**src/rtl/inject_arbiter.sv**
```systemverilog
`default_nettype none
// ============================================================================
//  Module   : inject_arbiter
//  Purpose  : Wormhole round-robin arbiter feeding one network injection port.
//             Several sources compete for the port. A winner is picked from a
//             rotating start pointer and keeps the port until its tail flit
//             has been sent. Injection is throttled by a downstream credit
//             counter, which is replenished by credit_upd_i pulses.
//  Revision : 1.0  initial release
// ----------------------------------------------------------------------------
//  Ports
//    clk_i         in   1              rising-edge clock
//    rst_i         in   1              asynchronous active-high reset
//    src_valid_i   in   NUM_SRC        per-source flit valid
//    src_last_i    in   NUM_SRC        per-source tail-flit marker
//    src_data_i    in   NUM_SRC*DW     source k flit at [k*DW +: DW]
//    src_ready_o   out  NUM_SRC        accept, asserted only for the owner
//    out_valid_o   out  1              flit presented to the injection port
//    out_data_o    out  DW             injected flit
//    out_last_o    out  1              injected flit is a tail
//    credit_upd_i  in   1              one downstream slot freed
//    grant_o       out  NUM_SRC        one-hot owner, zero when idle
//    credits_o     out  CREDIT_W       current credit count
//    credit_err_o  out  1              sticky credit-overflow flag
//    flit_cnt_o    out  32             total injected flits (wrapping)
// ============================================================================
module inject_arbiter #(
    parameter int NUM_SRC    = 4,
    parameter int DW         = 32,
    parameter int CREDIT_MAX = 16,
    parameter int CREDIT_W   = 5
) (
    input  logic                  clk_i,
    input  logic                  rst_i,
    input  logic [NUM_SRC-1:0]    src_valid_i,
    input  logic [NUM_SRC-1:0]    src_last_i,
    input  logic [NUM_SRC*DW-1:0] src_data_i,
    output logic [NUM_SRC-1:0]    src_ready_o,
    output logic                  out_valid_o,
    output logic [DW-1:0]         out_data_o,
    output logic                  out_last_o,
    input  logic                  credit_upd_i,
    output logic [NUM_SRC-1:0]    grant_o,
    output logic [CREDIT_W-1:0]   credits_o,
    output logic                  credit_err_o,
    output logic [31:0]           flit_cnt_o
);

    // ------------------------------------------------------------------------
    // Constants
    // ------------------------------------------------------------------------
    localparam int IDX_W = (NUM_SRC > 1) ? $clog2(NUM_SRC) : 1;

    localparam logic [0:0] c_ST_IDLE   = 1'b0;
    localparam logic [0:0] c_ST_LOCKED = 1'b1;

    // One extra bit so the circular search sum can exceed NUM_SRC-1 before
    // it is folded back into range.
    localparam logic [IDX_W:0]    c_NUM_SRC    = (IDX_W+1)'(NUM_SRC);
    localparam logic [IDX_W-1:0]  c_LAST_IDX   = IDX_W'(NUM_SRC - 1);
    localparam logic [CREDIT_W-1:0] c_CREDIT_MAX = CREDIT_W'(CREDIT_MAX);

    // ------------------------------------------------------------------------
    // State
    // ------------------------------------------------------------------------
    logic [0:0]          r_state;
    logic [NUM_SRC-1:0]  r_grant;
    logic [IDX_W-1:0]    r_owner;
    logic [IDX_W-1:0]    r_rr_ptr;
    logic [CREDIT_W-1:0] r_credits;
    logic                r_credit_err;
    logic [31:0]         r_flit_cnt;

    logic [0:0]          w_state_nxt;
    logic [NUM_SRC-1:0]  w_grant_nxt;
    logic [IDX_W-1:0]    w_owner_nxt;
    logic [IDX_W-1:0]    w_rr_nxt;
    logic [CREDIT_W-1:0] w_credits_nxt;
    logic                w_credit_err_nxt;

    // ------------------------------------------------------------------------
    // Circular search: first valid source at or after r_rr_ptr
    // ------------------------------------------------------------------------
    logic [IDX_W:0]      w_sum;
    logic                w_found;
    logic [IDX_W-1:0]    w_pick;
    logic [NUM_SRC-1:0]  w_pick_oh;

    always_comb begin
        w_found = 1'b0;
        w_pick  = '0;
        w_sum   = '0;
        for (int i = 0; i < NUM_SRC; i++) begin
            w_sum = {1'b0, r_rr_ptr} + (IDX_W+1)'(i);
            if (w_sum >= c_NUM_SRC) begin
                w_sum = w_sum - c_NUM_SRC;
            end
            if (!w_found && src_valid_i[w_sum[IDX_W-1:0]]) begin
                w_found = 1'b1;
                w_pick  = w_sum[IDX_W-1:0];
            end
        end
    end

    assign w_pick_oh = NUM_SRC'(1) << w_pick;

    // ------------------------------------------------------------------------
    // Owner multiplexer. The registered grant is one-hot (or zero when idle),
    // so an AND-OR mux yields zero for every field whenever nobody owns the
    // port; that covers the "outputs low when not locked" behaviour for free.
    // ------------------------------------------------------------------------
    logic                w_own_valid;
    logic                w_own_last;
    logic [DW-1:0]       w_own_data;

    always_comb begin
        w_own_valid = 1'b0;
        w_own_last  = 1'b0;
        w_own_data  = '0;
        for (int k = 0; k < NUM_SRC; k++) begin
            w_own_valid = w_own_valid | (r_grant[k] & src_valid_i[k]);
            w_own_last  = w_own_last  | (r_grant[k] & src_last_i[k]);
            w_own_data  = w_own_data  | ({DW{r_grant[k]}} & src_data_i[k*DW +: DW]);
        end
    end

    // ------------------------------------------------------------------------
    // Handshake
    // ------------------------------------------------------------------------
    logic w_locked;
    logic w_credit_ok;
    logic w_xfer;

    assign w_locked    = (r_state == c_ST_LOCKED);
    assign w_credit_ok = (r_credits != '0);
    // A flit moves whenever it is presented: the downstream side has no
    // back-pressure other than credits, which are already folded in here.
    assign w_xfer      = w_locked & w_own_valid & w_credit_ok;

    assign out_valid_o = w_xfer;
    assign out_data_o  = w_locked ? w_own_data : '0;
    assign out_last_o  = w_locked & w_own_last;
    assign src_ready_o = r_grant & {NUM_SRC{w_locked & w_credit_ok}};

    // ------------------------------------------------------------------------
    // FSM next-state logic
    // ------------------------------------------------------------------------
    always_comb begin
        w_state_nxt = r_state;
        w_grant_nxt = r_grant;
        w_owner_nxt = r_owner;
        w_rr_nxt    = r_rr_ptr;
        case (r_state)
            c_ST_IDLE: begin
                if (w_found) begin
                    w_state_nxt = c_ST_LOCKED;
                    w_grant_nxt = w_pick_oh;
                    w_owner_nxt = w_pick;
                end else begin
                    w_grant_nxt = '0;
                end
            end
            c_ST_LOCKED: begin
                // Only the tail releases the port; bubbles from the owner
                // simply stall here without re-arbitrating.
                if (w_xfer && w_own_last) begin
                    w_state_nxt = c_ST_IDLE;
                    w_grant_nxt = '0;
                    w_rr_nxt    = (r_owner == c_LAST_IDX) ? '0 : r_owner + IDX_W'(1);
                end
            end
            default: begin
                w_state_nxt = c_ST_IDLE;
                w_grant_nxt = '0;
            end
        endcase
    end

    // ------------------------------------------------------------------------
    // Credit bookkeeping. A return while already full would overflow the
    // downstream buffer model, so the count saturates and the error latches.
    // ------------------------------------------------------------------------
    always_comb begin
        w_credits_nxt    = r_credits;
        w_credit_err_nxt = r_credit_err;
        if (w_xfer && !credit_upd_i) begin
            w_credits_nxt = r_credits - CREDIT_W'(1);
        end else if (!w_xfer && credit_upd_i) begin
            if (r_credits >= c_CREDIT_MAX) begin
                w_credits_nxt    = c_CREDIT_MAX;
                w_credit_err_nxt = 1'b1;
            end else begin
                w_credits_nxt = r_credits + CREDIT_W'(1);
            end
        end
    end

    // ------------------------------------------------------------------------
    // Registers
    // ------------------------------------------------------------------------
    always_ff @(posedge clk_i or posedge rst_i) begin
        if (rst_i) begin
            r_state      <= c_ST_IDLE;
            r_grant      <= '0;
            r_owner      <= '0;
            r_rr_ptr     <= '0;
            r_credits    <= c_CREDIT_MAX;
            r_credit_err <= 1'b0;
            r_flit_cnt   <= '0;
        end else begin
            r_state      <= w_state_nxt;
            r_grant      <= w_grant_nxt;
            r_owner      <= w_owner_nxt;
            r_rr_ptr     <= w_rr_nxt;
            r_credits    <= w_credits_nxt;
            r_credit_err <= w_credit_err_nxt;
            if (w_xfer) begin
                r_flit_cnt <= r_flit_cnt + 32'd1;
            end
        end
    end

    assign grant_o      = r_grant;
    assign credits_o    = r_credits;
    assign credit_err_o = r_credit_err;
    assign flit_cnt_o   = r_flit_cnt;

endmodule
`default_nettype wire

```
**config.mk**
```make
export PLATFORM = asap7
export DESIGN_NAME = inject_arbiter
export DESIGN_NICKNAME = d
export VERILOG_FILES = /design/src/rtl/inject_arbiter.sv
export SDC_FILE = /design/constraint.sdc
export NUM_CORES = 1
export LEC_CHECK = 0
export BUFFER_PORTS_ARGS = -buffer_cell BUFx2_ASAP7_75t_R
export CAP_MARGIN = 20
export CORE_UTILIZATION = 50
export CORNER = BC
export CTS_CLUSTER_DIAMETER = 20
export DETAILED_ROUTE_END_ITERATION = 16
export GPL_TIMING_DRIVEN = 0
export HOLD_SLACK_MARGIN = 3.0
export PLACE_DENSITY = 0.87
export SLEW_MARGIN = 20
export SYNTH_ARGS = -nofsm -noshare
export SYNTH_HDL_FRONTEND = slang
export SYNTH_SLANG_ARGS = --single-unit
```
**constraint.sdc**
```tcl
# times in ps, capacitances in fF
create_clock -name clk_i -period 536 [get_ports clk_i]
set_input_delay 53.6 -clock clk_i [delete_from_list [all_inputs] [get_ports clk_i]]
set_output_delay 53.6 -clock clk_i [all_outputs]
set_load 3 [all_outputs]
```
==> key figures, run 1 <==
Status
  • Outcome: finished, final reports clean

CTS
  • Worst skew pair latency: 43 ps
  • CTS clk-pin slew, worst paths: 31 ps
  • CTS Hold Bufs: 0
  • H-tree depth: 2
  • Clock buffer depth: 2
  • Clock root buffer: BUFx2
  • CTS buffer count: 5
  • CTS sink cnt: 47
  • Post-cts sizing count: 0
  • TritonCTS clock tree: done
  • Post-CTS Setup Repair Bufs: 0

Floorplanning
  • Die area: 148 um^2
  • Die height: 12.2 um
  • Site Rows: 37
  • Core area: 101 um^2
  • Ports: 219
  • Chip width: 12.2 um
  • Initial core utilization: 51.1%

Synthesis
  • Sequential area share after synthesis: 34.4%
  • Post-synthesis cell area: 51.8 um^2
  • #FFs+latches synth: 47
  • Top FF cell, synth: DFFASRHQNx1
  • Syn. warnings: 1
  • Ys async rst share: 100%
  • Synth cell types: 34
  • Gate count after technology mapping: 373
  • Post-Syn Area per Cell: 0.139 um^2

Timing
  • Slew margin rel.: 53.1%
  • Fin crit period: 292 ps
  • Worst slew pin tran: 150 ps
  • Setup TNS: 0 ps
  • Setup violators final: 0
  • Max Slew Vio Count: 0
  • Clock Skew: 4.22 ps
  • Final hold violations: 0
  • Fmax: 3430 MHz
  • Tcrit/Tclk final: 54.5%
  • RSZ-0062 raised after global routing: false

Cells and area
  • Layout cell share with drive strength beyond 1: 50.9%
  • Multi-input gate area: 30.0 um^2
  • Final Instance Area: 72.6 um^2
  • Final core utilization: 71.6%
  • Fill count: 566
  • Fin cells: 719
  • Sequential cell area: 17.8 um^2
  • Nets: 783
  • Ant. Diodes: 0
  • Area Overhead vs Synth: 40.1%

Global route
  • GRT overflow: 0
  • Largest net degree at the start of global routing: 48
  • Gr usage total: 11.8%
  • Vias in the first global route: 4790
  • First-pass GRT wire length: 2320 um

Setup path
  • CP endpoint kind: primary output
  • Critical path data required time: 482 ps
  • WS Path Type: register to primary output
  • Reg2reg path depth: 6
  • Arr. time, crit path: 238 ps
  • CP max FO: 8
  • Startpoint types: register

Placed design
  • Placed cell count: 711
  • Port buffer count: 218
  • Post-DP HPWL: 1240 um
  • RePlAce Congestion: 0.544
  • Placed inst area: 71.9 um^2

Routing
  • WL final: 1490 um
  • Drt drc: 0
  • Via count: 4916
  • DR iter-0 viols: 104
  • ANT nets after route: 0
  • First-pass DRT Iterations: 3
  • Vias per inst: 6.84
  • WL/cell: 2.07 um

Worst hold path
  • Worst Hold Depth: 1
  • HP Class: register to register

Power and ir drop
  • Worst IR drop on VDD: 4370 uV
  • Leakage power: 38.2 nW
  • PwrDens: 10100 nW/um^2

Run
  • Max_cap viols: 0
[synthesized netlist by cell type, types with 4 or more instances]
cell | count | area share [%]
AND3x1 | 10 | 1.7
OR4x1 | 14 | 2.8
AO22x1 | 70 | 18
OR5x1 | 6 | 1.4
XNOR2x2 | 21 | 6.5
OAI22x1 | 4 | 1.1
DFFASRHQNx1 | 47 | 34
OR3x1 | 15 | 2.5
AO21x1 | 12 | 2.0
XNOR2x1 | 6 | 2.0
INVx1 | 49 | 4.1
BUFx2 | 19 | 2.7
OAI21x1 | 7 | 1.6
NOR2x1 | 6 | 1.0
OA21x2 | 37 | 7.3
AND2x2 | 15 | 2.5
NAND2x1 | 4 | 0.68
[placed cells by master (no fill, tap or decap), types with 4 or more instances in the layout]
cell,n
AND2x2,15
AND3x1,10
AO21x1,12
AO22x1,70
BUFx2,243
DFFASRHQNx1,47
INVx1,48
NAND2x1,4
NOR2x1,6
OA21x2,37
OAI21x1,7
OAI22x1,4
OR3x1,15
OR4x1,14
OR5x1,6
TIEHIx1,47
XNOR2x1,6
XNOR2x2,21
[final cells by class]
cell class / count / share of cell area (%)
Inverter: 50 / 3.05
Buffer: 22 / 2.35
Timing Repair Buffer: 218 / 21.9
Clock inverter: 1 / 0.141
Multi-Input combinational cell: 253 / 41.4
Clock buffer: 7 / 0.843
Sequential cell: 47 / 24.5
Tie cell: 47 / 2.83
Tap cell: 74 / 2.97
[flip-flops by register name, summed over array words and instances (netlist names)]
name and flops:
r_rr_ptr 2, credits_o 5, credit_err_o 1, flit_cnt_o 32, r_state 1, grant_o 4, r_owner 2
[cells by family after synthesis]
logic type | count (synthesis) | synth area share, %
and+or+nand+nor | 78 | 14.4
AOI/OAI and AO/OA | 147 | 34.8
other | 1 | 0.0844
buffers and inverters | 72 | 7.54
xor gates and xnor gates | 28 | 8.84
DFF | 47 | 34.4
[per-stage QoR]
step / hold slack [ps] / setup slack [ps] / total power, mW
after CTS: 38.2 / 247 / 0.739
after global placement: 36.9 / 300 / 0.664
after global routing: 36.5 / 237 / 0.765
final: 38.0 / 244 / 0.737
after detailed placement: 37.5 / 296 / 0.671
after floorplan: 35.9 / 311 / 0.535
[worst paths after layout]
check,slack (ps),start,end
max,244,credits_o[2],out_valid_o
min,38,credit_err_o,credit_err_o
max reg2reg,291,flit_cnt_o[8],flit_cnt_o[31]
min reg2reg,38,credit_err_o,credit_err_o
max in group asynchronous,440,rst_i,credits_o[4]
min in group asynchronous,42,rst_i,credits_o[0]
[critical path: stages, from the launching register on]
cell and delay (ps):
DFFASRHQNx1 58, AND3x1 30, AO21x1 27, AO21x1 19, BUFx2 21, INVx2 16, BUFx2 20
[metal layers]
layer / vias up / track usage (%) / wire length (um) / share of wire (%)
M5: 0 / 5.44 / 116 / 7.8
M6: 0 / 0 / 0 / 0
M7: - / 0 / 0 / 0
M3: 398 / 23.3 / 677 / 46
M1: 1857 / - / - / -
M4: 107 / 4.54 / 244 / 16
M2: 2554 / 24.9 / 449 / 30
[power breakdown]
part | switching [mW] | internal, mW
clock network | 0.0445 | 0.0252
logic | 0.251 | 0.242
registers | 0.0299 | 0.144
Note: power is estimated with default switching activity, not from simulation.
==> run 2: changes to the inputs <==
- ABC_AREA: default -> 1
- CORE_UTILIZATION: 50 -> 49
- PLACE_DENSITY: 0.87 -> 0.83
- clock period: 536 -> 280 ps (I/O delays scaled with it)
==> run 2 against run 1 <==
- synthesized cell count increased by 19%
- wire length is 7.8% higher
- clock skew fell by 0.81 ps
- final area increased by 8.6%
- largest power group unchanged
==> key figures, run 2 <==
Status
  • Outcome: finished, final reports clean

Synthesis
  • Adder-cell share of the synthesized area: 0% (unchanged)
  • Syn. warnings: 1 (unchanged)
  • Largest family of logic cells by synthesized area: compound AO/OA/AOI/OAI gates
  • Gate count after technology mapping: 444 (+19%)
  • Post-synthesis simple-gate area fraction: 25.1% (+11 points)
  • Compound-cell area share of the yosys netlist: 28.0% (-6.8 points)
  • Xor/xnor share of the synthesized area: 8.10% (-0.73 points)
  • Post-synthesis cell area: 57.8 um^2 (+11%)
  • Sequential area share after synthesis: 30.8% (-3.5 points)
  • Synth area leaders: DFFASRHQNx1 31%, AO22x1 15%, NAND2x1 7.3%
  • Synth cell types: 30 (-12%)
  • Count leader, synth: AO22x1
  • Top cell type's share of synthesized area: 30.8% (-3.5 points)
  • Post-Syn Area per Cell: 0.130 um^2 (-6.3%)
  • Most frequent cells after synthesis: 66 x AO22x1, 62 x INVx1, 48 x NAND2x1
  • Top FF cell, synth: DFFASRHQNx1
  • #FFs+latches synth: 47 (unchanged)
  • Top cell type by total area after synthesis: DFFASRHQNx1
  • Ys async rst share: 100% (unchanged)

Floorplanning
  • Die area: 165 um^2 (+11%)
  • Initial core utilization: 50.8% (-0.30 points)
  • Site Rows: 39 (+5.4%)
  • Die height: 12.9 um (+5.6%)
  • Chip width: 12.9 um (+5.6%)
  • Ports: 219 (unchanged)
  • Core area: 114 um^2 (+12%)

CTS
  • CTS Hold Bufs: 0 (unchanged)
  • H-tree depth: 2 (unchanged)
  • TritonCTS clock tree: done
  • Post-cts sizing count: 0 (unchanged)
  • Worst skew pair latency: 44 ps (about the same)
  • Clock buffer depth: 2 (unchanged)
  • Clock root buffer: BUFx4
  • Post-CTS Setup Repair Bufs: 0 (unchanged)
  • CTS buffer count: 5 (unchanged)
  • CTS sink cnt: 47 (unchanged)
  • CTS clk-pin slew, worst paths: 20 ps (-12 ps)

Routing
  • M3 wire len: 723 um (+6.8%)
  • Drt drc: 0 (unchanged)
  • DR iter-0 viols: 99 (-4.8%)
  • First-pass DRT Iterations: 4 (+1)
  • Detailed-routed wire length on M4: 252 um (+3.3%)
  • M2 wire length: 510 um (+14%)
  • WL/cell: 2.02 um (-2.4%)
  • ANT nets after route: 0 (unchanged)
  • WL final: 1600 um (+7.8%)
  • Vias per inst: 6.52 (-4.7%)
  • Via count: 5176 (+5.3%)

Worst hold path
  • HP Class: input port to register
  • Worst Hold Depth: 4 (+3)

Global route
  • GRT overflow: 0 (unchanged)
  • Largest net degree at the start of global routing: 48 (unchanged)
  • Gr usage total: 11.4% (-0.37 points)
  • First-pass GRT wire length: 2460 um (+6.0%)
  • Vias in the first global route: 4925 (+2.8%)

Setup path
  • WS Path Type: register to primary output
  • Crit-path cells: AND4x1, AOI21x1, NAND2x2, INVx3, BUFx2
  • Worst reg-to-reg setup slack: 38 ps (-253 ps)
  • Worst Path Buf+Inv: 2 (-1)
  • Arr. time, crit path: 226 ps (-12 ps)
  • Crit-path max cell delay: 59 ps (about the same)
  • Startpoint types: register
  • CP endpoint kind: primary output
  • Reg2reg path depth: 6 (unchanged)
  • Critical path data required time: 252 ps (-230 ps)
  • CP delay by family, top: simple AND/OR/NAND/NOR gates
  • CP max FO: 7 (-1)
  • Slowest-stage cell, CP: DFFASRHQNx1
  • CP Depth: 5 (-1)

Timing
  • Tcrit/Tclk final: 90.7%
  • Max Slew Vio Count: 0 (unchanged)
  • Final hold violations: 0 (unchanged)
  • Fmax: 3940 MHz
  • Setup violators final: 0 (unchanged)
  • RSZ-0062 raised after global routing: false
  • Worst slew pin tran: 152 ps (+1.90 ps)
  • Slew margin rel.: 52.6% (-0.59 points)
  • Fin crit period: 254 ps
  • Setup TNS: 0 ps (unchanged)
  • Clock Skew: 3.41 ps (-0.806 ps)

Power and ir drop
  • PwrDens: 20700 nW/um^2 (+100%)
  • Power, Total: 1.63 mW (+120%)
  • Leakage power: 42.9 nW (+12%)
  • Worst IR drop on VDD: 8940 uV (+100%)

Cells and area
  • Ant. Diodes: 0 (unchanged)
  • Commonest cells after routing, fill and taps aside: 234 x BUFx2, 66 x AO22x1, 61 x INVx1
  • Layout cell share with drive strength beyond 1: 46.4% (-4.5 points)
  • Commonest non-fill, non-tap cell in the layout: BUFx2
  • Fill count: 611 (+8.0%)
  • Nets: 854 (+9.1%)
  • Area Overhead vs Synth: 36.5%
  • Max reg flops: 32 (unchanged)

Placed design
  • RePlAce Congestion: 0.538 (-1.2%)
  • Post-DP HPWL: 1370 um (+10%)
  • Port buffer count: 218 (unchanged)

Run
  • Max_cap viols: 0 (unchanged)
[run 2: changes by cell type in the layout (fill, tap and decap cells not counted), sizes merged, moves of 5 or more]
cell   delta
AOI21     +5
BUF       -5
INV      +19
NAND2    +46
NAND3    +14
NOR2     +35
OAI21     +8
OR3      -14
OR4      -10
OR5       -6
XNOR2    -25
XOR2     +26
[run 2: layout make-up]
class / instances / area, um^2 / share of cell area [%]
buffer: 17 / 1.39 / 1.76
clock buffer: 7 / 0.816 / 1.04
clock inverter: 1 / 0.0875 / 0.111
inverter: 69 / 3.15 / 3.99
multi-input combinational: 310 / 35.4 / 44.9
sequential: 47 / 17.8 / 22.6
tap: 78 / 2.27 / 2.88
tie: 47 / 2.06 / 2.61
timing repair buffer: 218 / 15.9 / 20.2
[run 2: worst reg2reg max path, delay by kind of cell (launching register included)]
family	cells	stage delay, ps
simple gates	4	120
xor+xnor	1	26
flops	1	59
compound gates	1	24
[run 2: final timing paths]
path	startpoint	to
setup / recovery	credits_o[1]	out_valid_o
hold reg to reg	credit_err_o	credit_err_o
setup reg to reg	credits_o[1]	flit_cnt_o[20]
max in group asynchronous	rst_i	credits_o[4]
min in group asynchronous	rst_i	flit_cnt_o[18]
hold / removal	credit_upd_i	credits_o[0]
[run 2: routing by layer]
| metal | part of all wire, % | GRT usage (%) | up-vias |
|---|---|---|---|
| M7 | 0 | 0 | - |
| M6 | 0 | 0 | 0 |
| M5 | 7.3 | 4.69 | 0 |
| M4 | 16 | 4.83 | 103 |
| M3 | 45 | 22.9 | 446 |
| M2 | 32 | 23.7 | 2638 |
| M1 | - | - | 1989 |
[run 2: cells by family (layout without fill, tap and decap cells)]
logic type      Yosys count  count (layout)
xor+xnor                 29              29
flops                    47              47
other cells               1              47
simple gates            144             144
compound gates          137             137
buf+inv                  86             312
[run 2: metrics by stage]
stage	util, %	hold slack, ps	instance area, um^2	setup slack (ps)	instances
final	69.3	15.2	78.9	26.0	794
after global routing	69.3	14.4	78.9	17.5	794
after CTS	69.3	15.2	78.9	26.4	794
after detailed placement	68.6	38.7	78.0	41.8	786
after global placement	68.5	37.4	77.9	44.5	786
after floorplan	-	35.9	59.8	65.6	490
[run 2: power by group]
part	switching, mW	internal [mW]
clock network	0.0829	0.0738
logic	0.630	0.509
registers	0.0551	0.279
total	0.768	0.862
==> run 3: changes to the inputs <==
- CTS_BUF_LIST: default -> BUFx8_ASAP7_75t_R BUFx16f_ASAP7_75t_R
- RECOVER_POWER: default -> 50
==> run 3 against run 2 <==
- total power is 1.0% higher
- global-route usage hardly changed
- sequential share of layout area is essentially flat
- via count fell by 0.62%
- clock skew fell by 0.31 ps
- wire length shrank 0.12%
- largest power group unchanged
- highest routed layer unchanged
==> key figures, run 3 (synthesis gave the netlist of run 2 again) <==
Routing
  • WL/cell: 2.02 um (-0.12%)
  • First-pass DRT Iterations: 4 (unchanged)
  • Vias per inst: 6.48 (-0.62%)
  • DR iter-0 viols: 81 (-18%)
  • Via count: 5144 (-0.62%)
  • Drt drc: 0 (unchanged)
  • ANT nets after route: 0 (unchanged)
  • WL final: 1600 um (-0.12%)

Global route
  • Largest net degree at the start of global routing: 48 (unchanged)
  • GRT overflow: 0 (unchanged)
  • Gr usage total: 11.4% (-0.030 points)
  • Vias in the first global route: 4924 (-0.020%)
  • First-pass GRT wire length: 2460 um (about the same)

Placed design
  • Port buffer count: 218 (unchanged)
  • RePlAce Congestion: 0.538 (unchanged)
  • Placed cell count: 786 (unchanged)
  • Post-DP HPWL: 1370 um (unchanged)
  • Setup WS pre-CTS: 41.8 ps (unchanged)

CTS
  • Post-CTS Setup Repair Bufs: 0 (unchanged)
  • TritonCTS clock tree: done
  • H-tree depth: 2 (unchanged)
  • Post-cts sizing count: 0 (unchanged)
  • CTS clk-pin slew, worst paths: 13 ps (-6 ps)
  • Clock root buffer: BUFx8
  • CTS Hold Bufs: 0 (unchanged)
  • Clock buffer depth: 2 (unchanged)
  • CTS sink cnt: 47 (unchanged)
  • Worst skew pair latency: 38 ps (-6 ps)
  • CTS buffer count: 5 (unchanged)

Cells and area
  • Commonest non-fill, non-tap cell in the layout: BUFx2
  • Commonest cells after routing, fill and taps aside: 233 x BUFx2, 66 x AO22x1, 64 x INVx1
  • Layout cell share with drive strength beyond 1: 45.9% (-0.42 points)
  • Fin cells: 794 (unchanged)
  • Ant. Diodes: 0 (unchanged)
  • Nets: 854 (unchanged)
  • Sequential cell area: 17.8 um^2 (unchanged)
  • Area Overhead vs Synth: 36.7%
  • Multi-input gate area: 35.4 um^2 (unchanged)
  • Fill count: 609 (-0.33%)
  • Max reg flops: 32 (unchanged)

Timing
  • Fin crit period: 245 ps (-8.58 ps)
  • Final setup margin: 34.6 ps (+8.58 ps)
  • Final hold violations: 0 (unchanged)
  • Slew margin rel.: 10.5% (-42 points)
  • Hold WS: 22.7 ps (+7.55 ps)
  • Worst slew pin tran: 287 ps (+135 ps)
  • Fmax: 4070 MHz (+3.5%)
  • Setup TNS: 0 ps (unchanged)
  • Clock Skew: 3.10 ps (-0.311 ps)
  • Max Slew Vio Count: 0 (unchanged)
  • RSZ-0062 raised after global routing: false
  • Setup violators final: 0 (unchanged)
  • Tcrit/Tclk final: 87.7% (-3.1 points)

Setup path
  • WS Path Type: register to primary output
  • Crit-path cells: AND4x1, AOI21x1, NAND2x2, INVx3, BUFx2
  • CP max FO: 7 (unchanged)
  • Arr. time, crit path: 217 ps (-9 ps)
  • Crit-path max cell delay: 58 ps (-2 ps)
  • Critical path data required time: 252 ps (about the same)
  • Startpoint types: register
  • Slowest-stage cell, CP: DFFASRHQNx1
  • CP endpoint kind: primary output

Floorplanning
  • Die height: 12.9 um (unchanged)
  • Site Rows: 39 (unchanged)
  • Ports: 219 (unchanged)
  • Die area: 165 um^2 (unchanged)
  • Initial core utilization: 50.8% (unchanged)
  • Chip width: 12.9 um (unchanged)
  • Core area: 114 um^2 (unchanged)

Power and ir drop
  • PwrDens: 20800 nW/um^2 (+0.86%)
  • Net switching power: 0.771 mW (+0.43%)
  • Switch share: 46.8% (-0.28 points)
  • Worst IR drop on VDD: 8890 uV (-0.50%)
  • Leakage power: 43.1 nW (+0.28%)
  • Power, Total: 1.65 mW (+1.0%)
  • Internal Power: 0.875 mW (+1.6%)
  • Sequential share of power: 20.4% (about the same)
  • Combinational Power Share: 69.2% (-0.7 points)
  • Clock Power Share: 10.4% (+0.8 points)

Run
  • Max_cap viols: 0 (unchanged)

Status
  • Outcome: finished, final reports clean

Worst hold path
  • HP Class: input port to register
run 3: cell count changes in the layout (fill, tap and decap cells not counted):
| cell | before | now |
|---|---|---|
| BUFx2 | 234 | 233 |
| BUFx12 | 1 | 0 |
| INVx2 | 7 | 6 |
| BUFx4 | 5 | 0 |
| BUFx8 | 0 | 5 |
| INVx1 | 61 | 64 |
run 3: power groups by stage:
stage                     combinational (mW)  clock, mW  sequential (mW)
after floorplan                        0.875          0            0.334
after global placement                  1.13          0            0.340
after detailed placement                1.14          0            0.340
after CTS                               1.14      0.173            0.336
after global routing                    1.19      0.178            0.339
final                                   1.14      0.172            0.336
run 3: path summary, 6_finish.rpt:
| kind | endpoint | startpoint | cells after the start | slack (ps) |
|---|---|---|---|---|
| setup / recovery | out_valid_o | credits_o[1] | 5 | 35 |
| hold / removal | credits_o[0] | credit_upd_i | 4 | 23 |
| setup reg to reg | flit_cnt_o[20] | credits_o[1] | 6 | 40 |
| hold reg to reg | credit_err_o | credit_err_o | 1 | 39 |
| max in group asynchronous | credits_o[4] | rst_i | 2 | 124 |
| min in group asynchronous | flit_cnt_o[18] | rst_i | 2 | 64 |
run 3: layout make-up:
type / count / area share [%]
plain buffers: 17 / 1.75
clock buffers: 5 / 1.11
inverters: 69 / 3.95
clock inverters: 3 / 0.240
repair buffers: 218 / 20.1
well taps: 78 / 2.88
multi-input cells: 310 / 44.8
tie cells: 47 / 2.60
flip-flops and latches: 47 / 22.6
run 3: per-stage QoR:
stage	util [%]	instance area [um^2]
2_1_floorplan	-	59.8
3_3_place_gp	68.5	77.9
3_5_place_dp	68.6	78.0
4_1_cts	69.5	79.0
5_1_grt	69.5	79.0
6_report	69.5	79.0
run 3: per-layer routing:
metal	part of all wire (%)	GRT usage [%]	wire length, um
M2	32	23.8	507
M4	16	4.69	258
M3	45	22.8	719
M7	0	0	0
M5	7.2	4.62	116
M6	0	0	0
run 3: critical path, delay by kind of cell (launching register included):
family | cells | cell delay (ps)
AOI/OAI and AO/OA | 1 | 24
DFF | 1 | 58
and+or+nand+nor | 2 | 60
buffers and inverters | 2 | 35
